===== config.mk =====
export PLATFORM = ihp-sg13g2
export DESIGN_NAME = jlsemi_util_clkdiv_cfg_ctrl
export DESIGN_NICKNAME = d
export VERILOG_FILES = /design/src/rtl/jlsemi_clkdiv_cfg_pkg.sv /design/src/rtl/jlsemi_util_clkdiv_cfg_check.sv /design/src/rtl/jlsemi_util_clkdiv_cfg_ctrl.sv
export SDC_FILE = /design/constraint.sdc
export NUM_CORES = 1
export LEC_CHECK = 0
export BUFFER_PORTS_ARGS = -buffer_cell sg13g2_buf_2
export CAP_MARGIN = 20
export CORE_MARGIN = 18
export CORE_UTILIZATION = 59
export DETAILED_ROUTE_END_ITERATION = 6
export GPL_ROUTABILITY_DRIVEN = 0
export GPL_TIMING_DRIVEN = 0
export PLACE_DENSITY = 0.87
export SYNTH_ARGS = -nofsm -noshare
export SYNTH_HDL_FRONTEND = slang
export SYNTH_SLANG_ARGS = --single-unit

===== constraint.sdc =====
create_clock -name clk_in -period 3.63 [get_ports clk_in]
set_clock_uncertainty 0.2 [all_clocks]
set_input_delay 0.5445 -clock clk_in [delete_from_list [all_inputs] [get_ports clk_in]]
set_output_delay 0.5445 -clock clk_in [all_outputs]
set_load 0.01 [all_outputs]

===== src/rtl/jlsemi_clkdiv_cfg_pkg.sv =====
// Shared types, widths and helpers for the clock-divider configuration sequencer.
// Build option: JLSEMI_CLKDIV_CFG_AUTO_ROUND_EN (consumed by jlsemi_util_clkdiv_cfg_check).
package jlsemi_clkdiv_cfg_pkg;

    localparam int DIV_W = 9;
    localparam int CNT_W = 8;

    typedef enum logic [2:0] {
        IDLE    = 3'd0,
        CHECK   = 3'd1,
        HOLD    = 3'd2,
        RELEASE = 3'd3,
        DONE    = 3'd4
    } cfg_state_e;

    typedef struct packed {
        logic             valid;
        logic [DIV_W-1:0] div_n;
    } cfg_chk_t;

    // Odd ratios are optionally rounded down first; the phase is checked against the final ratio.
    function automatic cfg_chk_t cfg_validate(
        input logic [DIV_W-1:0] div_n,
        input logic [DIV_W-1:0] phase,
        input logic             round_en
    );
        cfg_chk_t         res;
        logic [DIV_W-1:0] n;
        n = div_n;
        if (round_en && div_n[0] && (div_n >= 9'd3)) begin
            n[0] = 1'b0;
        end else begin
            n = div_n;
        end
        res.div_n = n;
        res.valid = (n[0] == 1'b0) && (n >= 9'd2) && (phase < {1'b0, n[DIV_W-1:1]});
        return res;
    endfunction

    function automatic logic [CNT_W-1:0] cnt_sat_inc(input logic [CNT_W-1:0] cnt);
        if (cnt == {CNT_W{1'b1}}) begin
            return cnt;
        end else begin
            return cnt + {{(CNT_W-1){1'b0}}, 1'b1};
        end
    endfunction

endpackage


===== src/rtl/jlsemi_util_clkdiv_cfg_check.sv =====
// Combinational validator/rounder for a requested divide ratio and phase.
// Build option: JLSEMI_CLKDIV_CFG_AUTO_ROUND_EN rounds odd ratios >= 3 down to even.
module jlsemi_util_clkdiv_cfg_check
    import jlsemi_clkdiv_cfg_pkg::*;
(
    input  logic [DIV_W-1:0] div_n,
    input  logic [DIV_W-1:0] phase,
    output logic             valid,
    output logic [DIV_W-1:0] div_n_rnd
);

`ifdef JLSEMI_CLKDIV_CFG_AUTO_ROUND_EN
    localparam logic ROUND_EN = 1'b1;
`else
    localparam logic ROUND_EN = 1'b0;
`endif

    cfg_chk_t chk_s;

    // Evaluate the request through the shared validation rule
    always_comb begin
        chk_s     = cfg_validate(div_n, phase, ROUND_EN);
        valid     = chk_s.valid;
        div_n_rnd = chk_s.div_n;
    end

endmodule


===== src/rtl/jlsemi_util_clkdiv_cfg_ctrl.sv =====
// Glitch-free configuration sequencer for the even clock divider: validate, hold reset, switch, release, ack.
// Build option: JLSEMI_CLKDIV_CFG_AUTO_ROUND_EN (odd-ratio rounding inside the checker).
module jlsemi_util_clkdiv_cfg_ctrl
    import jlsemi_clkdiv_cfg_pkg::*;
#(
    parameter logic [DIV_W-1:0] DEF_DIV_N      = 9'd4,
    parameter logic [DIV_W-1:0] DEF_PHASE      = 9'd0,
    parameter int               RST_HOLD_CYC   = 8,
    parameter int               RST_SYNC_STAGE = 3
) (
    input  logic             clk_in,
    input  logic             rst_in,
    input  logic [DIV_W-1:0] cfg_div_n,
    input  logic [DIV_W-1:0] cfg_phase,
    input  logic             cfg_upd_req,
    output logic             cfg_upd_ack,
    output logic             cfg_busy,
    output logic             cfg_err,
    output logic             cfg_err_sticky,
    output logic [DIV_W-1:0] div_n_o,
    output logic [DIV_W-1:0] div_phase_o,
    output logic             div_rstn_o
);

    localparam logic [CNT_W-1:0] HOLD_LAST = CNT_W'(RST_HOLD_CYC - 1);
    localparam logic [CNT_W-1:0] REL_LAST  = CNT_W'(RST_SYNC_STAGE + 1);
    // Ratio switches one cycle after reset is driven low, so the divider never sees it live.
    localparam logic [CNT_W-1:0] LOAD_CNT  = (RST_HOLD_CYC > 1) ? 8'd1 : 8'd0;

    cfg_state_e       state_r;
    cfg_state_e       state_nxt_s;
    logic [CNT_W-1:0] cnt_r;
    logic [CNT_W-1:0] cnt_nxt_s;
    logic             pwrup_r;
    logic [DIV_W-1:0] shd_div_n_r;
    logic [DIV_W-1:0] shd_phase_r;
    logic             chk_valid_s;
    logic [DIV_W-1:0] chk_div_n_s;

    logic             ack_r;
    logic             busy_r;
    logic             err_r;
    logic             sticky_r;
    logic [DIV_W-1:0] div_n_r;
    logic [DIV_W-1:0] div_phase_r;
    logic             div_rstn_r;

    jlsemi_util_clkdiv_cfg_check u_check (
        .div_n     (shd_div_n_r),
        .phase     (shd_phase_r),
        .valid     (chk_valid_s),
        .div_n_rnd (chk_div_n_s)
    );

    // Next-state and hold/release counter logic
    always_comb begin
        state_nxt_s = state_r;
        cnt_nxt_s   = cnt_r;
        case (state_r)
            IDLE: begin
                if (cfg_upd_req) begin
                    state_nxt_s = CHECK;
                end else begin
                    state_nxt_s = IDLE;
                end
            end
            CHECK: begin
                cnt_nxt_s = {CNT_W{1'b0}};
                if (chk_valid_s) begin
                    state_nxt_s = HOLD;
                end else begin
                    state_nxt_s = IDLE;
                end
            end
            HOLD: begin
                if (cnt_r >= HOLD_LAST) begin
                    state_nxt_s = RELEASE;
                    cnt_nxt_s   = {CNT_W{1'b0}};
                end else begin
                    cnt_nxt_s   = cnt_sat_inc(cnt_r);
                end
            end
            RELEASE: begin
                if (cnt_r >= REL_LAST) begin
                    // The power-up pass finishes silently; only requested updates are acknowledged.
                    if (pwrup_r) begin
                        state_nxt_s = IDLE;
                    end else begin
                        state_nxt_s = DONE;
                    end
                    cnt_nxt_s = {CNT_W{1'b0}};
                end else begin
                    cnt_nxt_s = cnt_sat_inc(cnt_r);
                end
            end
            DONE: begin
                state_nxt_s = IDLE;
            end
            default: begin
                state_nxt_s = HOLD;
                cnt_nxt_s   = {CNT_W{1'b0}};
            end
        endcase
    end

    // State, counter, power-up flag and shadow request registers
    always_ff @(posedge clk_in) begin
        if (rst_in) begin
            state_r     <= HOLD;
            cnt_r       <= {CNT_W{1'b0}};
            pwrup_r     <= 1'b1;
            shd_div_n_r <= DEF_DIV_N;
            shd_phase_r <= DEF_PHASE;
        end else begin
            state_r <= state_nxt_s;
            cnt_r   <= cnt_nxt_s;
            if ((state_r == RELEASE) && (state_nxt_s != RELEASE)) begin
                pwrup_r <= 1'b0;
            end
            if ((state_r == IDLE) && cfg_upd_req) begin
                shd_div_n_r <= cfg_div_n;
                shd_phase_r <= cfg_phase;
            end else if ((state_r == CHECK) && chk_valid_s) begin
                shd_div_n_r <= chk_div_n_s;
            end
        end
    end

    // Registered outputs derived from the current state
    always_ff @(posedge clk_in) begin
        if (rst_in) begin
            ack_r       <= 1'b0;
            busy_r      <= 1'b1;
            err_r       <= 1'b0;
            sticky_r    <= 1'b0;
            div_n_r     <= DEF_DIV_N;
            div_phase_r <= DEF_PHASE;
            div_rstn_r  <= 1'b0;
        end else begin
            ack_r      <= (state_r == DONE);
            busy_r     <= (state_r != IDLE);
            err_r      <= (state_r == CHECK) && !chk_valid_s;
            div_rstn_r <= (state_r != HOLD);
            if (state_r == CHECK) begin
                sticky_r <= !chk_valid_s;
            end
            if ((state_r == HOLD) && (cnt_r == LOAD_CNT)) begin
                div_n_r     <= shd_div_n_r;
                div_phase_r <= shd_phase_r;
            end
        end
    end

    assign cfg_upd_ack    = ack_r;
    assign cfg_busy       = busy_r;
    assign cfg_err        = err_r;
    assign cfg_err_sticky = sticky_r;
    assign div_n_o        = div_n_r;
    assign div_phase_o    = div_phase_r;
    assign div_rstn_o     = div_rstn_r;

endmodule


===== ihp-sg13g2_excerpts/config.mk =====
# Excerpt of ihp-sg13g2/config.mk
# The design's config.mk overrides what is set with ?=.
export DONT_USE_CELLS += \
sg13g2_lgcp_1 \
sg13g2_sighold \
sg13g2_slgcp_1 \
sg13g2_dfrbp_2
export IO_PLACER_V ?= Metal2
export IO_PLACER_H ?= Metal3
export CORE_MARGIN ?= 17.5
export PLACE_DENSITY ?= 0.65
export MIN_ROUTING_LAYER    ?= Metal2
export MAX_ROUTING_LAYER    ?= Metal5

===== ihp-sg13g2_excerpts/tech.lef =====
# Excerpt of ihp-sg13g2/lef/sg13g2_tech.lef
LAYER Metal1
  TYPE ROUTING ;
  DIRECTION HORIZONTAL ;
  PITCH 0.42 ;
  WIDTH 0.16 ;
END Metal1
LAYER Metal2
  TYPE ROUTING ;
  DIRECTION VERTICAL ;
  PITCH 0.48 ;
  WIDTH 0.20 ;
END Metal2
LAYER Metal3
  TYPE ROUTING ;
  DIRECTION HORIZONTAL ;
  PITCH 0.42 ;
  WIDTH 0.20 ;
END Metal3
LAYER Metal4
  TYPE ROUTING ;
  DIRECTION VERTICAL ;
  PITCH 0.48 ;
  WIDTH 0.20 ;
END Metal4
LAYER Metal5
  TYPE ROUTING ;
  DIRECTION HORIZONTAL ;
  PITCH 0.42 ;
  WIDTH 0.20 ;
END Metal5
# Excerpt of ihp-sg13g2/lef/sg13g2_stdcell.lef
SITE CoreSite
  CLASS CORE ;
  SIZE 0.48 BY 3.78 ;
END CoreSite

===== ihp-sg13g2_excerpts/setRC.tcl =====
# Excerpt of ihp-sg13g2/setRC.tcl
# Resistance in kohm and capacitance in pF, per um of wire. Final timing uses extracted values instead.
set_layer_rc -layer Metal2 -resistance 2.53519E-03 -capacitance 1.69121E-04
set_layer_rc -layer Metal3 -resistance 1.54329E-03 -capacitance 1.82832E-04
set_layer_rc -layer Metal4 -resistance 6.31424E-04 -capacitance 1.66454E-04
set_layer_rc -layer Metal5 -resistance 6.84051E-04 -capacitance 8.57431E-05
set_wire_rc -signal -resistance 2.07259E-03 -capacitance 1.73072E-04
set_wire_rc -clock -resistance 2.48603E-03 -capacitance 1.44812E-04

===== ihp-sg13g2_excerpts/cells.lib =====
/* An excerpt, not the whole library; the values are those that the flow read. Cells: for some kinds
   of gate, the type with the most instances after synthesis of the first run. Some cells of the
   worst setup path after layout of the first run are included. Delay tables are given for some arcs
   of that path, cut to the rows and columns near its slews and loads. Further tables are examples,
   with their first few index points only. Everything else is left out. */
/* ihp-sg13g2/lib/sg13g2_stdcell_typ_1p20V_25C.lib */
library (sg13g2_stdcell_typ_1p20V_25C) {
  delay_model : table_lookup;
  capacitive_load_unit (1,pf);
  leakage_power_unit : "1pW";
  time_unit : "1ns";
  voltage_unit : "1V";
  input_threshold_pct_fall : 50;
  input_threshold_pct_rise : 50;
  nom_temperature : 25;
  nom_voltage : 1.2;
  output_threshold_pct_fall : 50;
  output_threshold_pct_rise : 50;
  slew_lower_threshold_pct_fall : 20;
  slew_lower_threshold_pct_rise : 20;
  slew_upper_threshold_pct_fall : 80;
  slew_upper_threshold_pct_rise : 80;
  operating_conditions (sg13g2_stdcell_typ_1p20V_25C) {
    process : 1;
    temperature : 25;
    voltage : 1.2;
  }
  lu_table_template (TIMING_DELAY_7x7ds1) {
    variable_1 : input_net_transition;
    variable_2 : total_output_net_capacitance;
  }
  power_lut_template (passive_POWER_7x1ds1) {
    variable_1 : input_transition_time;
  }
  cell (sg13g2_a21oi_1) {
    area : 9.072;
    cell_leakage_power : 114.477;
    pin (Y) {
      direction : "output";
      function : "!((A1*A2)+B1)";
      max_capacitance : 0.3;
    }
    pin (A1) {
      direction : "input";
      capacitance : 0.00301392;
    }
    pin (A2) {
      direction : "input";
      capacitance : 0.00304949;
    }
    pin (B1) {
      direction : "input";
      capacitance : 0.00287829;
    }
  }
  cell (sg13g2_a21oi_2) {
    area : 14.5152;
    pin (Y) {
      direction : "output";
      function : "!((A1*A2)+B1)";
      max_capacitance : 0.6;
      timing () {
        related_pin : "A1";
        timing_sense : negative_unate;
        timing_type : combinational;
        cell_rise (TIMING_DELAY_7x7ds1) {
          index_1 ("0.0186, 0.0966");
          index_2 ("0.001, 0.0468");
          values ( \
            "0.0426892, 0.17852", \
            "0.0672979, 0.210893" \
          );
        }
      }
    }
    pin (A1) {
      direction : "input";
      capacitance : 0.00581304;
    }
    pin (A2) {
      direction : "input";
      capacitance : 0.00608028;
    }
    pin (B1) {
      direction : "input";
      capacitance : 0.00564011;
    }
  }
  cell (sg13g2_buf_1) {
    area : 7.2576;
    pin (X) {
      direction : "output";
      function : "A";
      max_capacitance : 0.3;
      timing () {
        related_pin : "A";
        timing_sense : positive_unate;
        timing_type : combinational;
        cell_fall (TIMING_DELAY_7x7ds1) {
          index_1 ("0.0186, 0.0966, 0.174");
          index_2 ("0.0234, 0.039, 0.0648");
          values ( \
            "0.107891, 0.142774, 0.200168", \
            "0.142136, 0.177085, 0.234525", \
            "0.163464, 0.198522, 0.256115" \
          );
        }
      }
    }
    pin (A) {
      direction : "input";
      capacitance : 0.00226339;
    }
  }
  cell (sg13g2_buf_2) {
    area : 9.072;
    pin (X) {
      direction : "output";
      function : "A";
      max_capacitance : 0.6;
      timing () {
        related_pin : "A";
        timing_sense : positive_unate;
        timing_type : combinational;
        cell_fall (TIMING_DELAY_7x7ds1) {
          index_1 ("0.0186, 0.0966");
          index_2 ("0.001, 0.0468, 0.078");
          values ( \
            "0.0610477, 0.122568, 0.157706", \
            "0.0973287, 0.160149, 0.195372" \
          );
        }
      }
    }
    pin (A) {
      direction : "input";
      capacitance : 0.00261926;
    }
  }
  cell (sg13g2_buf_8) {
    area : 23.5872;
    pin (X) {
      direction : "output";
      function : "A";
      max_capacitance : 2.4;
      timing () {
        related_pin : "A";
        timing_sense : positive_unate;
        timing_type : combinational;
        cell_rise (TIMING_DELAY_7x7ds1) {
          index_1 ("0.3294, 0.6408");
          index_2 ("0.001, 0.1872");
          values ( \
            "0.153844, 0.234287", \
            "0.202884, 0.292883" \
          );
        }
      }
    }
    pin (A) {
      direction : "input";
      capacitance : 0.00856578;
    }
  }
  cell (sg13g2_dfrbpq_1) {
    area : 48.9888;
    cell_leakage_power : 510.516;
    pin (Q) {
      direction : "output";
      function : "IQ";
      max_capacitance : 0.3;
      timing () {
        related_pin : "CLK";
        timing_sense : non_unate;
        timing_type : rising_edge;
        cell_fall (TIMING_DELAY_7x7ds1) {
          index_1 ("0.0186, 0.0966, 0.174");
          index_2 ("0.001, 0.0234");
          values ( \
            "0.154285, 0.209118", \
            "0.191894, 0.246853", \
            "0.217177, 0.272107" \
          );
        }
      }
    }
    pin (CLK) {
      direction : "input";
      capacitance : 0.00276968;
      internal_power () {
        rise_power (passive_POWER_7x1ds1) {
          index_1 ("0.0186, 0.0966");
          values ( \
            "0.0110468, 0.0106605" \
          );
        }
      }
    }
    pin (D) {
      direction : "input";
      capacitance : 0.00141962;
    }
    pin (RESET_B) {
      direction : "input";
      capacitance : 0.00508666;
    }
    ff (IQ,IQN) {
      clear : "RESET_B'";
      clocked_on : "CLK";
      next_state : "D";
    }
  }
  cell (sg13g2_inv_1) {
    area : 5.4432;
    cell_leakage_power : 63.0032;
    pin (Y) {
      direction : "output";
      function : "!(A)";
      max_capacitance : 0.3;
    }
    pin (A) {
      direction : "input";
      capacitance : 0.00286745;
    }
  }
  cell (sg13g2_nand2_1) {
    area : 7.2576;
    cell_leakage_power : 81.2456;
    pin (Y) {
      direction : "output";
      function : "!(A*B)";
      max_capacitance : 0.3;
    }
    pin (A) {
      direction : "input";
      capacitance : 0.00288593;
    }
    pin (B) {
      direction : "input";
      capacitance : 0.00297812;
    }
  }
  cell (sg13g2_nand2_2) {
    area : 10.8864;
    pin (Y) {
      direction : "output";
      function : "!(A*B)";
      max_capacitance : 0.6;
      timing () {
        related_pin : "B";
        timing_sense : negative_unate;
        timing_type : combinational;
        cell_fall (TIMING_DELAY_7x7ds1) {
          index_1 ("0.174, 0.3294, 0.6408");
          index_2 ("0.001, 0.0468");
          values ( \
            "0.0707263, 0.201703", \
            "0.0874377, 0.253501", \
            "0.109149, 0.33448" \
          );
        }
      }
    }
    pin (A) {
      direction : "input";
      capacitance : 0.00559162;
    }
    pin (B) {
      direction : "input";
      capacitance : 0.00571313;
    }
  }
  cell (sg13g2_nor4_2) {
    area : 21.7728;
    pin (Y) {
      direction : "output";
      function : "!(A+B+C+D)";
      max_capacitance : 0.6;
      timing () {
        related_pin : "B";
        timing_sense : negative_unate;
        timing_type : combinational;
        cell_rise (TIMING_DELAY_7x7ds1) {
          index_1 ("0.0186, 0.0966, 0.174");
          index_2 ("0.001, 0.0468");
          values ( \
            "0.106402, 0.381209", \
            "0.131772, 0.407908", \
            "0.148284, 0.429142" \
          );
        }
      }
    }
    pin (A) {
      direction : "input";
      capacitance : 0.00575888;
    }
    pin (B) {
      direction : "input";
      capacitance : 0.00571716;
    }
    pin (C) {
      direction : "input";
      capacitance : 0.00567206;
    }
    pin (D) {
      direction : "input";
      capacitance : 0.00553397;
    }
  }
}

== Yosys cells after proc, flatten, opt, wreduce, memory -nomap -nowiden ==
Cells that the tools add are included.

* Output and inout port bits: 23
* Input bits: 21
* Word-level logic and storage cells: 47
* Flip-flop bits (word level): 53

* Bitwise gates (word level): 1
* $add $sub $neg: 1
* Order comparisons: 4
* Multiplexer cells: 11
* Reduce and logical (&&, ||, !) cells: 10
* Equal/unequal tests: 8

{| class="wikitable"
|+ Operators with widths
! operator !! count
|-
| 2-to-1 mux 8 bit || 3
|-
| case mux 8 bit (3 select lines) || 1
|-
| greater-or-equal comparator 8 x 3 -> 1 bit (second input constant) || 2
|-
| case mux 3 bit (5 select lines) || 1
|-
| greater-or-equal comparator 9 x 2 -> 1 bit (second input constant) || 1
|-
| less-than comparator 9 x 8 -> 1 bit || 1
|-
| 2-to-1 mux 3 bit || 3
|-
| 2-to-1 mux 9 bit || 1
|-
| adder 8 x 1 -> 8 bit (second input constant) || 1
|-
| equality test 8 x 1 -> 1 bit (second input constant) || 1
|-
| equality test 8 bit (second input constant) || 1
|-
| equality test 3 x 2 -> 1 bit (second input constant) || 2
|-
| logical AND 1 bit || 6
|-
| != test 3 x 2 -> 1 bit (second input constant) || 2
|-
| equality test 3 x 1 -> 1 bit (second input constant) || 1
|-
| equality test 3 bit (second input constant) || 1
|-
| logical NOT 3 bit || 1
|-
| nonzero test 3 bit || 1
|-
| 2-to-1 mux 2 bit || 1
|-
| OR reduction 2 bit || 1
|-
| logical NOT 1 bit || 1
|-
| 2-to-1 mux 1 bit || 1
|-
| NOT 1 bit || 1
|}

== Depth between registers and ports, before layout ==
Gate-level depths: netlist of the first run.

* Depth in word-level cells: 7
* Depth in mapped cells: 7
* Depth with buffers taken out: 5

== Hierarchy ==
A second synthesis of the first run with hierarchy kept.

* Cells, all modules: 269
* Area, all modules: 4642.9 µm²

{| class="wikitable"
|+ By module, submodules not included
! module !! times used !! seq. area each (µm²) !! area an instance (µm²) !! cells each
|-
| jlsemi_util_clkdiv_cfg_ctrl || 1 || 2351.5 || 4280.1 || 232
|-
| jlsemi_util_clkdiv_cfg_check || 1 || 0.0 || 362.8 || 37
|}

== Least setup slack after synthesis of the first run ==
OpenSTA, ideal clock, no wires.

* Kind: input to register
* Start point: in cfg_upd_req
* End point: reg shd_phase_r[0]
* Stages on the path: 5
* Library setup time: 130 ps
* Buffers on the path: 2
* Arrival time: 1025 ps
* Data required time: 3300 ps
* Setup slack: 2275 ps
* Path through: nand3_1 buf_1 buf_1 nand2_1 a21oi_1

* Cells in the longest elaborated chain, start to end: 1

{| class="wikitable"
|+ Ends and longest elaborated chain
! item !! line !! text
|-
| from (decl) || jlsemi_util_clkdiv_cfg_ctrl.sv:15 || <nowiki>input logic cfg_upd_req,</nowiki>
|-
| logical AND 1 bit || jlsemi_util_clkdiv_cfg_ctrl.sv:120 || <nowiki>if ((state_r == IDLE) && cfg_upd_req) begin</nowiki>
|-
| to (signal assigned) || jlsemi_util_clkdiv_cfg_ctrl.sv:122 || <nowiki>shd_phase_r <= cfg_phase;</nowiki>
|-
| to (decl) || jlsemi_util_clkdiv_cfg_ctrl.sv:36 || <nowiki>logic [DIV_W-1:0] shd_phase_r;</nowiki>
|}

Every way passes these cells.
A chain may end at the register's enable or synchronous reset.

== Worst setup path after layout of the first run ==
* Start point: reg state_r[0]
* End point: reg div_n_r[3], in the netlist div_n_o[3]

* Cells in the longest elaborated chain, start to end: 2

{| class="wikitable"
|+ Ends and longest elaborated chain
! item !! line !! text
|-
| from (decl) || jlsemi_util_clkdiv_cfg_ctrl.sv:30 || <nowiki>cfg_state_e state_r;</nowiki>
|-
| from (signal assigned) || jlsemi_util_clkdiv_cfg_ctrl.sv:115 || <nowiki>state_r <= state_nxt_s;</nowiki>
|-
| equality test 3 x 2 -> 1 bit || jlsemi_util_clkdiv_cfg_ctrl.sv:147 || <nowiki>if ((state_r == HOLD) && (cnt_r == LOAD_CNT)) begin</nowiki>
|-
| logical AND 1 bit || jlsemi_util_clkdiv_cfg_ctrl.sv:147 ||
|-
| to (signal assigned) || jlsemi_util_clkdiv_cfg_ctrl.sv:148 || <nowiki>div_n_r <= shd_div_n_r;</nowiki>
|-
| to (decl) || jlsemi_util_clkdiv_cfg_ctrl.sv:44 || <nowiki>logic [DIV_W-1:0] div_n_r;</nowiki>
|}

Every way passes these cells.

== The excerpt's cells in the synthesized netlist of the first run ==
{| class="wikitable"
|+ Instances and area
! library cell !! count !! area (µm²)
|-
| nand2_1 || 63 || 457.2
|-
| dfrbpq_1 || 48 || 2351.5
|-
| a21oi_1 || 29 || 263.1
|-
| nand2_2 || 11 || 119.8
|-
| a21oi_2 || 10 || 145.2
|-
| inv_1 || 8 || 43.5
|-
| buf_1 || 7 || 50.8
|-
| buf_2 || 5 || 45.4
|-
| buf_8 || 1 || 23.6
|-
| nor4_2 || 1 || 21.8
|-
| types not in the excerpt (20) || 60 || 624.1
|-
| total || 243 || 4145.8
|}

== Slew, load and delay along the final worst setup path of the first run ==
Loads are pin plus wire capacitance. Wire resistance can move a delay away from a plain table lookup.

* Kind: register to register
* Launch clock arrival: 0.2255 ns

{| class="wikitable"
|+ Arc by arc
! library cell !! arc !! edges !! input wire delay (ns) !! input slew (ns) !! fanout !! load capacitance (pF) !! cell delay (ns) !! output arrival (ns)
|-
| dfrbpq_1 || CLK -> Q || rise -> fall || 0.0000 || 0.0478 || 3 || 0.0107 || 0.1921 || 0.4176
|-
| buf_2 || A -> X || fall -> fall || 0.0001 || 0.0413 || 3 || 0.0116 || 0.0859 || 0.5036
|-
| buf_1 || A -> X || fall -> fall || 0.0002 || 0.0307 || 8 || 0.0370 || 0.1435 || 0.6472
|-
| nor4_2 || B -> Y || fall -> rise || 0.0002 || 0.1197 || 8 || 0.0438 || 0.3952 || 1.0426
|-
| buf_8 || A -> X || rise -> rise || 0.0011 || 0.4134 || 3 || 0.0170 || 0.1742 || 1.2180
|-
| buf_1 || A -> X || rise -> rise || 0.0002 || 0.0399 || 8 || 0.0606 || 0.2277 || 1.4458
|-
| nand2_2 || B -> Y || rise -> fall || 0.0013 || 0.2510 || 1 || 0.0111 || 0.1116 || 1.5588
|-
| a21oi_2 || A1 -> Y || fall -> rise || 0.0002 || 0.0689 || 1 || 0.0026 || 0.0634 || 1.6223
|}

* Arrival time: 1.6223 ns
* Data required time: 3.5264 ns
* Setup slack: 1.9040 ns

==> impl_metrics.csv, run 1 <==
group,metric,value,unit
outcome,status,"complete, no violations",
setup_path,worstRegToRegCells,7,
timing,drv_fanout,0,
cells_and_area,layout.cells.non_filler,355,
timing,hold_violations,0,
floorplanning,die_x,120,um
cells_and_area,area_delta_synth_final,23.1,%
grt,antenna_found_initial,0,
route,top_layer,"Metal4",
placement,dpl.cell_count,346,
synth,netlist_top_cells_area,"dfrbpq_1, nand2_1, a21oi_1",
power,peakVddDrop,1.94,mV
grt,track_usage,7.53,%
synth,avgSynthCellArea,17.1,um^2
timing,setup_viol,0,
timing,clock.fmax,579,MHz
synth,ys_seq_area_share,56.7,%
synth,yosysMostFrequentCell,"nand2_1",
floorplanning,die_h,120,um
cts,cts.sinks,48,
power,p_seq_share,74.5,%
route,drt_wl_total,7350,um
power,p_leak,0.122,uW
cts,cts_root_buf,"buf_4",
cells_and_area,drive_above_1_share,22.8,%
cts,holdBufCountCts,0,
cts,tritoncts,"built",
route,vias_per_cell,5.34,
route,wl_metal2,3970,um
synth,ys_ff_latch,48,
power,pwr-share-comb,4.7,%
setup_path,required,3.53,ns
power,finalPower,955,uW
floorplanning,row_count,21,
power,p_sw_share,14.4,%
timing,post-route-period-util,47.5,%
timing,slew_violations,0,
power,power.switching,138,uW
setup_path,crit_path_max_fanout,8,
power,pwr-share-clk,20.8,%
route,dr_wl_metal3,3090,um
floorplanning,core,6630,um^2
cells_and_area,final_net_count,378,
setup_path,endpoint_kind,"flip-flop",
cts,numCtsBuffers,9,
floorplanning,die-area,14400,um^2
timing,rsz0062_at_grt,"no",
timing,worst_pin_slew,0.413,ns
synth,ys_warn_count,1,
synth,netlist.area_leader.share,56.7,%
synth,syn_area,4150,um^2
route,dr.pass1.iters,4,
timing,slew_headroom,83.5,%
route,wl_metal4,287,um
floorplanning,taps,0,
timing,fin_ws,1.90,ns
route,wl_per_cell,20.7,um
cells_and_area,antenna_cells,0,
route,vias,1895,
route,drtIter0Drc,102,
floorplanning,start_util,62.5,%
route,drc,0,
synth,synth_top_area_cell,"dfrbpq_1",
synth,synthCells,243,
cells_and_area,postLayoutCoreUtil,77.0,%
timing,fin_crit,1.73,ns
floorplanning,io_pins,44,
timing,fin_setup_tns,0,ns
synth,ys_types,30,
grt,grt_first_pass_wirelength,12000,um
setup_path,critPathArrivalTime,1.62,ns
cts,clkLatencyLatePin,0.23,ns
cts,clk_path_buf_depth,2,
grt,grt_pass1_vias,1976,
placement,pre_cts_slack,1.82,ns
power,powerDensity,187,nW/um^2
synth,synthTopCellsByCount,"nand2_1, dfrbpq_1, a21oi_1",
cts,cts.repair.resized,0,
route,postRouteAntennaNets,0,
placement,hpwl,5810,um
setup_path,path_class,"flip-flop to flip-flop",
setup_path,critPathLaunchType,"flip-flop",
cts,clk_pin_slew,0.05,ns
synth,ys.flop_type,"dfrbpq_1",
placement,port_buffers,43,
power,p_int,817,uW
run,cap_violations,0,
worst_hold_path,hold_class,"flip-flop to flip-flop",
cts,htreeDepth,3,
grt,gr-total-overflow,0,
cts,postCtsSetupRepairBufs,0,
grt,grt_max_degree,9,
worst_hold_path,hold_depth,1,
[worst paths after layout]
check        slack, ns       start         end
max               1.90  state_r[0]  div_n_o[3]
min               0.06     pwrup_r  state_r[2]
max reg2reg       1.90  state_r[0]  div_n_o[3]
min reg2reg       0.06     pwrup_r  state_r[2]
[stage by stage]
step / instance area [um^2] / hold WS, ns
2_1_floorplan: 4490 / 0.0424
3_3_place_gp: 4880 / 0.0469
3_5_place_dp: 4970 / 0.0494
4_1_cts: 5100 / 0.0617
5_1_grt: 5100 / 0.0810
6_report: 5100 / 0.0598
[state kept, by name, indices dropped and copies added (netlist names)]
| signal | flops |
|---|---|
| cnt_r | 3 |
| cfg_upd_ack | 1 |
| state_r | 3 |
| div_phase_o | 9 |
| cfg_err_sticky | 1 |
| div_rstn_o | 1 |
| shd_phase_r | 9 |
| cfg_busy | 1 |
| pwrup_r | 1 |
| div_n_o | 9 |
| cfg_err | 1 |
| shd_div_n_r | 9 |
[cell usage in the layout (no fill, tap or decap)]
cell / instances
a21o_1: 3
a21oi_1: 29
a21oi_2: 10
a221oi_1: 3
a22oi_1: 2
and2_1: 3
and3_1: 2
buf_1: 20
buf_2: 48
buf_4: 9
buf_8: 1
dfrbpq_1: 48
inv_1: 8
inv_8: 1
mux2_1: 2
nand2_1: 63
nand2_2: 11
nand2b_1: 8
nand3_1: 2
nand3b_1: 2
nor2_1: 6
nor2b_1: 5
nor3_1: 5
nor4_1: 3
nor4_2: 1
o21ai_1: 6
or2_1: 3
or3_1: 1
or4_1: 1
tiehi: 48
xnor2_1: 1
[metal layers]
layer   vias to the layer above  global-route usage [%]
Metal2                      816                    20.1
Metal3                       57                    11.1
Metal4                        0                       0
Metal1                     1022                       -
Metal5                        -                       0
[final cells by class]
type | count | area, um^2
multi-input combinational | 172 | 1610
clock buffer | 9 | 131
tie | 48 | 348
fill | 290 | 1530
sequential | 48 | 2350
inverter | 9 | 61.7
timing repair buffer | 56 | 484
buffer | 13 | 120
[power groups by stage]
stage / combinational [uW] / sequential, uW / clock, uW
finish: 45.2 / 711 / 199
detailed placement: 43.3 / 720 / 0
global placement: 40.0 / 720 / 0
floorplan: 27.4 / 720 / 0
CTS: 44.1 / 711 / 204
global route: 50.5 / 710 / 225
[worst max-delay path: stages, from the launching register on]
cell and delay (ns):
dfrbpq_1 0.19, buf_2 0.09, buf_1 0.14, nor4_2 0.40, buf_8 0.17, buf_1 0.23
nand2_2 0.11, a21oi_2 0.06
[cell families after synthesis]
group                     Yosys count  synth area share, %
buffers and inverters              22                 4.38
other                               1                0.175
and+or+nand+nor                   116                 23.9
DFF                                48                 56.7
muxes                               2                0.875
AOI/OAI and AO/OA                  53                 13.7
xor gates and xnor gates            1                0.350
No activity file was read; power rests on OpenSTA's default activity.
==> run 2: changes to the inputs <==
--- a/config.mk
+++ b/config.mk
@@ -8,11 +8,11 @@
 export BUFFER_PORTS_ARGS = -buffer_cell sg13g2_buf_2
 export CAP_MARGIN = 20
 export CORE_MARGIN = 18
-export CORE_UTILIZATION = 59
+export CORE_UTILIZATION = 55
 export DETAILED_ROUTE_END_ITERATION = 6
 export GPL_ROUTABILITY_DRIVEN = 0
 export GPL_TIMING_DRIVEN = 0
-export PLACE_DENSITY = 0.87
+export PLACE_DENSITY = 0.82
 export SYNTH_ARGS = -nofsm -noshare
 export SYNTH_HDL_FRONTEND = slang
 export SYNTH_SLANG_ARGS = --single-unit
==> constraint.sdc (replaced) <==
create_clock -name clk_in -period 1.68 [get_ports clk_in]
set_clock_uncertainty 0.2 [all_clocks]
set_input_delay 0.252 -clock clk_in [delete_from_list [all_inputs] [get_ports clk_in]]
set_output_delay 0.252 -clock clk_in [all_outputs]
set_load 0.01 [all_outputs]
==> run 2 against run 1 <==
Net effect:
- critical endpoint is now div_n_o[6]
- register-to-register slack worse by 1.8 ns
- cell count increased by 5.1%
- wire length rose by 7.2%
- global-route usage shrank 0.12 points
- design area up 5.5%
- critical path type unchanged
==> impl_metrics.csv, run 2 (synthesized netlist as in run 1, its figures left out) <==
group,metric,value,unit
cells_and_area,final_common_cell,"nand2_1",
setup_path,r2r_slack,0.13,ns
route,vias_per_cell,5.24,
timing,clock.fmax,644,MHz
timing,fin_crit,1.55,ns
setup_path,endpoint,"div_n_o[6]",
cts,cts_root_buf,"buf_4",
cts,tritoncts,"built",
floorplanning,die_h,123,um
route,drt_wl_total,7890,um
timing,hold_violations,0,
cts,cts.sinks,48,
grt,track_usage,7.41,%
cts,clk_path_buf_depth,2,
setup_path,crit_path_max_fanout,8,
floorplanning,die_x,123,um
placement,postPlaceCellArea,4970,um^2
timing,post-route-period-util,92.4,%
setup_path,required,1.58,ns
timing,worst_pin_slew,0.247,ns
floorplanning,taps,0,
route,vias,1954,
worst_hold_path,hold_class,"input port to flip-flop",
timing,rsz0062_at_grt,"no",
power,p_leak,0.139,uW
cts,numCtsBuffers,9,
cells_and_area,final_net_count,396,
setup_path,r2r_end,"div_n_o[6]",
grt,grt_max_degree,9,
floorplanning,start_util,57.7,%
cells_and_area,antenna_cells,0,
floorplanning,io_pins,44,
timing,slew_violations,0,
route,wl_per_cell,21.1,um
floorplanning,core,7190,um^2
cells_and_area,area_delta_synth_final,29.8,%
setup_path,critPathLaunchType,"flip-flop",
setup_path,worstRegToRegCells,7,
route,postRouteAntennaNets,0,
cells_and_area,final_cell_mix,"nand2_1, buf_2, dfrbpq_1, tiehi, a21oi_1",
cells_and_area,drive_above_1_share,22.3,%
cts,htreeDepth,3,
placement,pre_cts_slack,-0.0643,ns
timing,fin_ws,0.127,ns
cells_and_area,postLayoutCoreUtil,74.9,%
setup_path,path_class,"flip-flop to flip-flop",
outcome,status,"complete, no violations",
power,peakVddDrop,3.74,mV
grt,grt_pass1_vias,1980,
grt,antenna_found_initial,0,
floorplanning,row_count,22,
route,drc,0,
timing,drv_fanout,0,
grt,gr-total-overflow,0,
run,cap_violations,0,
placement,hpwl,6200,um
floorplanning,die-area,15100,um^2
setup_path,critPathArrivalTime,1.45,ns
setup_path,endpoint_kind,"flip-flop",
cts,clk_pin_slew,0.04,ns
setup_path,r2r_start,"state_r[0]",
power,powerDensity,388,nW/um^2
timing,slew_headroom,90.2,%
grt,grt_first_pass_wirelength,12500,um
route,drtIter0Drc,88,
placement,port_buffers,43,
cells_and_area,finalInstanceArea,5380,um^2
cts,clkLatencyLatePin,0.23,ns
setup_path,critPathLaunch,"state_r[0]",
timing,setup_viol,0,
route,dr.pass1.iters,4,
==> run 2: changes by cell type in the layout (fill, tap and decap cells not counted) <==
cell	before	now
nor2_1	6	5
buf_1	20	21
nor2_2	0	1
dlygate4sd3_1	0	16
buf_2	48	49
==> run 2: final cells by class <==
class | instances | area (um^2)
sequential | 48 | 2350
fill | 339 | 1800
multi-input combinational | 172 | 1610
timing repair buffer | 74 | 762
tie | 48 | 348
clock buffer | 9 | 131
buffer | 13 | 120
inverter | 9 | 61.7
==> run 2: how the worst min path moves through the flow <==
stage                             from              to  slack [ns]  depth (start not counted)
after floorplan                pwrup_r      state_r[2]        0.04                          1
after global placement         pwrup_r      state_r[2]        0.05                          1
after detailed placement       pwrup_r      state_r[2]        0.06                          1
after CTS                 cfg_phase[8]  shd_phase_r[8]      0.0003                          3
after global routing      cfg_div_n[3]  shd_div_n_r[3]       0.005                          3
final                     cfg_div_n[3]  shd_div_n_r[3]        0.02                          3
==> run 2: what timing repair did <==
item / in CTS / in global routing
hold buffers: 13 / 3
pin swaps: 1 / 1
endpoints found under the hold margin: 13 / 3
gates resized for setup: 1 / 1
setup buffers: 1 / 1
setup endpoints to repair: 12 / 16
==> run 2: metrics by stage <==
step | hold WS [ns] | std cells | TNS, ns | power (uW)
6_report | 0.0227 | 373 | 0 | 2090
5_1_grt | 0.00462 | 373 | 0 | 2150
4_1_cts | 0.000290 | 369 | 0 | 2090
3_5_place_dp | 0.0648 | 346 | -0.404 | 1650
3_3_place_gp | 0.0479 | 333 | 0 | 1640
2_1_floorplan | 0.0424 | 290 | 0 | 1610
==> run 2: routing by layer <==
| layer | track usage, % | up-vias | routed length, um |
|---|---|---|---|
| Metal1 | - | 1059 | - |
| Metal2 | 20.1 | 823 | 4340 |
| Metal5 | 0 | - | 8 |
| Metal3 | 10.7 | 70 | 3170 |
| Metal4 | 0 | 2 | 370 |
==> run 2: report_power, final <==
group	internal, uW	total [uW]	switching [uW]
sequential	1530	1540	4.79
combinational	57.6	120	62.6
clock	197	433	236
total	1790	2090	304
==> run 2: worst max-delay path, cell delays in order, from the launching register on <==
cell,delay [ns]
dfrbpq_1,0.20
buf_2,0.09
buf_1,0.15
nor4_2,0.25
buf_8,0.14
buf_1,0.22
nand2_2,0.11
a21oi_2,0.06
==> run 3: changes to the inputs <==
--- a/config.mk
+++ b/config.mk
@@ -7,12 +7,12 @@
 export LEC_CHECK = 0
 export BUFFER_PORTS_ARGS = -buffer_cell sg13g2_buf_2
 export CAP_MARGIN = 20
-export CORE_MARGIN = 18
-export CORE_UTILIZATION = 55
+export CORE_MARGIN = 20
+export CORE_UTILIZATION = 49
 export DETAILED_ROUTE_END_ITERATION = 6
 export GPL_ROUTABILITY_DRIVEN = 0
 export GPL_TIMING_DRIVEN = 0
-export PLACE_DENSITY = 0.82
+export PLACE_DENSITY = 0.77
 export SYNTH_ARGS = -nofsm -noshare
 export SYNTH_HDL_FRONTEND = slang
 export SYNTH_SLANG_ARGS = --single-unit
==> constraint.sdc (replaced) <==
create_clock -name clk_in -period 1.4 [get_ports clk_in]
set_clock_uncertainty 0.2 [all_clocks]
set_input_delay 0.21 -clock clk_in [delete_from_list [all_inputs] [get_ports clk_in]]
set_output_delay 0.21 -clock clk_in [all_outputs]
set_load 0.01 [all_outputs]
==> run 3 against run 2 <==
Net effect:
- clock power is 20% higher
- flip-flop and latch count stayed put
- combinational power is 29% higher
- via count fell by 1.1%
- design area up 2.1%
- largest cell class unchanged
==> impl_metrics.csv, run 3 (synthesized netlist as in run 1, its figures left out) <==
group,metric,value,unit
floorplanning,core,7970,um^2
placement,hpwl,6340,um
timing,post-route-period-util,95.9,%
cells_and_area,drive_above_1_share,25.0,%
cts,numCtsBuffers,9,
timing,slew_violations,0,
route,dr.pass1.iters,4,
cells_and_area,final_net_count,403,
timing,worst_pin_slew,0.236,ns
timing,drv_fanout,0,
floorplanning,taps,0,
timing,fin_crit,1.34,ns
route,drtIter0Drc,104,
cts,clkLatencyLatePin,0.23,ns
setup_path,endpoint_kind,"flip-flop",
timing,slew_headroom,90.6,%
cts,tritoncts,"built",
power,peakVddDrop,6.74,mV
grt,track_usage,6.80,%
grt,grt_pass1_vias,2092,
cells_and_area,n_fill_cell,415,
grt,grt_first_pass_wirelength,13300,um
route,drt_wl_total,8300,um
route,wl_per_cell,21.9,um
setup_path,path_class,"flip-flop to flip-flop",
grt,grt.busiest_layer,"Metal2",
cells_and_area,final_common_cell,"nand2_1",
grt,gr-total-overflow,0,
cts,htreeDepth,3,
cells_and_area,antenna_cells,0,
route,drc,0,
floorplanning,die-area,17400,um^2
grt,metal2_usage,18.1,%
timing,clock.fmax,745,MHz
cts,clk_path_buf_depth,2,
timing,hold_ws,0.0286,ns
cells_and_area,area_delta_synth_final,32.6,%
setup_path,crit_path_max_fanout,8,
route,postRouteAntennaNets,0,
placement,port_buffers,43,
cells_and_area,multiInputGateArea,1610,um^2
cts,cts_root_buf,"buf_4",
floorplanning,io_pins,44,
timing,hold_violations,0,
run,cap_violations,0,
cells_and_area,seqCellArea,2360,um^2
floorplanning,die_x,132,um
floorplanning,start_util,52.0,%
grt,antenna_found_initial,0,
worst_hold_path,hold_class,"input port to flip-flop",
power,p_leak,0.182,uW
route,vias_per_cell,5.08,
timing,setup_viol,0,
cells_and_area,final_cell_mix,"nand2_1, buf_2, tiehi",
cells_and_area,layout.cells.non_filler,380,
grt,grt_use_metal4,0.216,%
setup_path,critPathArrivalTime,1.24,ns
power,powerDensity,458,nW/um^2
grt,grt_max_degree,9,
outcome,status,"complete, no violations",
grt,grt_use_metal3,9.93,%
cts,clk_pin_slew,0.05,ns
floorplanning,row_count,23,
floorplanning,die_h,132,um
placement,dpl.cell_count,346,
route,vias,1932,
setup_path,required,1.30,ns
cts,cts.sinks,48,
setup_path,critPathLaunchType,"flip-flop",
## run 3: cell types whose count changed in the layout (fill, tap and decap cells not counted), sizes merged
cell	change
dlygate4sd3	+1
buf	+6
## run 3: power by group
part / internal (uW) / switching (uW)
combinational: 77.4 / 77.2
sequential: 1840 / 5.80
clock: 236 / 285
total: 2150 / 368
## run 3: worst max-delay path, cell delays in order, from the launching register on
cell and delay (ns):
dfrbpq_2 0.20, nor2_2 0.09, and3_1 0.14, buf_2 0.09, buf_4 0.12, buf_2 0.10, buf_4 0.12, nand2_1 0.07
a21oi_1 0.08
## run 3: worst paths after layout
check                           slack, ns  cells past startpoint         start        endpoint
worst min register to register       0.07                      1       pwrup_r      state_r[2]
worst max register to register       0.06                      8    state_r[0]  shd_phase_r[2]
worst min-delay path                 0.03                      3  cfg_div_n[2]  shd_div_n_r[2]
worst max-delay path                 0.06                      8    state_r[0]  shd_phase_r[2]
## run 3: through the flow
step / power [uW] / util, % / instance area (um^2) / worst slack [ns] / TNS [ns]
6_report: 2520 / 69.0 / 5500 / 0.0578 / 0
5_1_grt: 2590 / 69.0 / 5500 / -0.00265 / -0.00681
4_1_cts: 2520 / 68.2 / 5440 / 0.00836 / 0
3_5_place_dp: 1980 / 62.4 / 4970 / -0.323 / -4.84
3_3_place_gp: 1970 / 61.2 / 4880 / -0.0981 / -0.911
2_1_floorplan: 1940 / - / 4490 / 0.147 / 0
## run 3: what timing repair did
item                                   CTS  global route
setup buffers                            4             4
setup endpoints to repair               23            25
hold buffers                            17             0
endpoints found under the hold margin   17             0
resized for setup                       12             8
pin swaps                                2             2
## run 3: layout make-up
class | instances | share of cell area (%)
Timing Repair Buffer | 81 | 15.8
Sequential cell | 48 | 42.9
Inverter | 9 | 1.12
Buffer | 13 | 2.18
Clock buffer | 9 | 2.38
Multi-Input combinational cell | 172 | 29.3
Tie cell | 48 | 6.34
## run 3: per-layer routing
| metal | vias up | routed length (um) | share of wire (%) |
|---|---|---|---|
| Metal5 | - | 0 | 0 |
| Metal4 | 0 | 281 | 3.4 |
| Metal3 | 45 | 3350 | 40 |
| Metal2 | 815 | 4670 | 56 |
| Metal1 | 1072 | - | - |
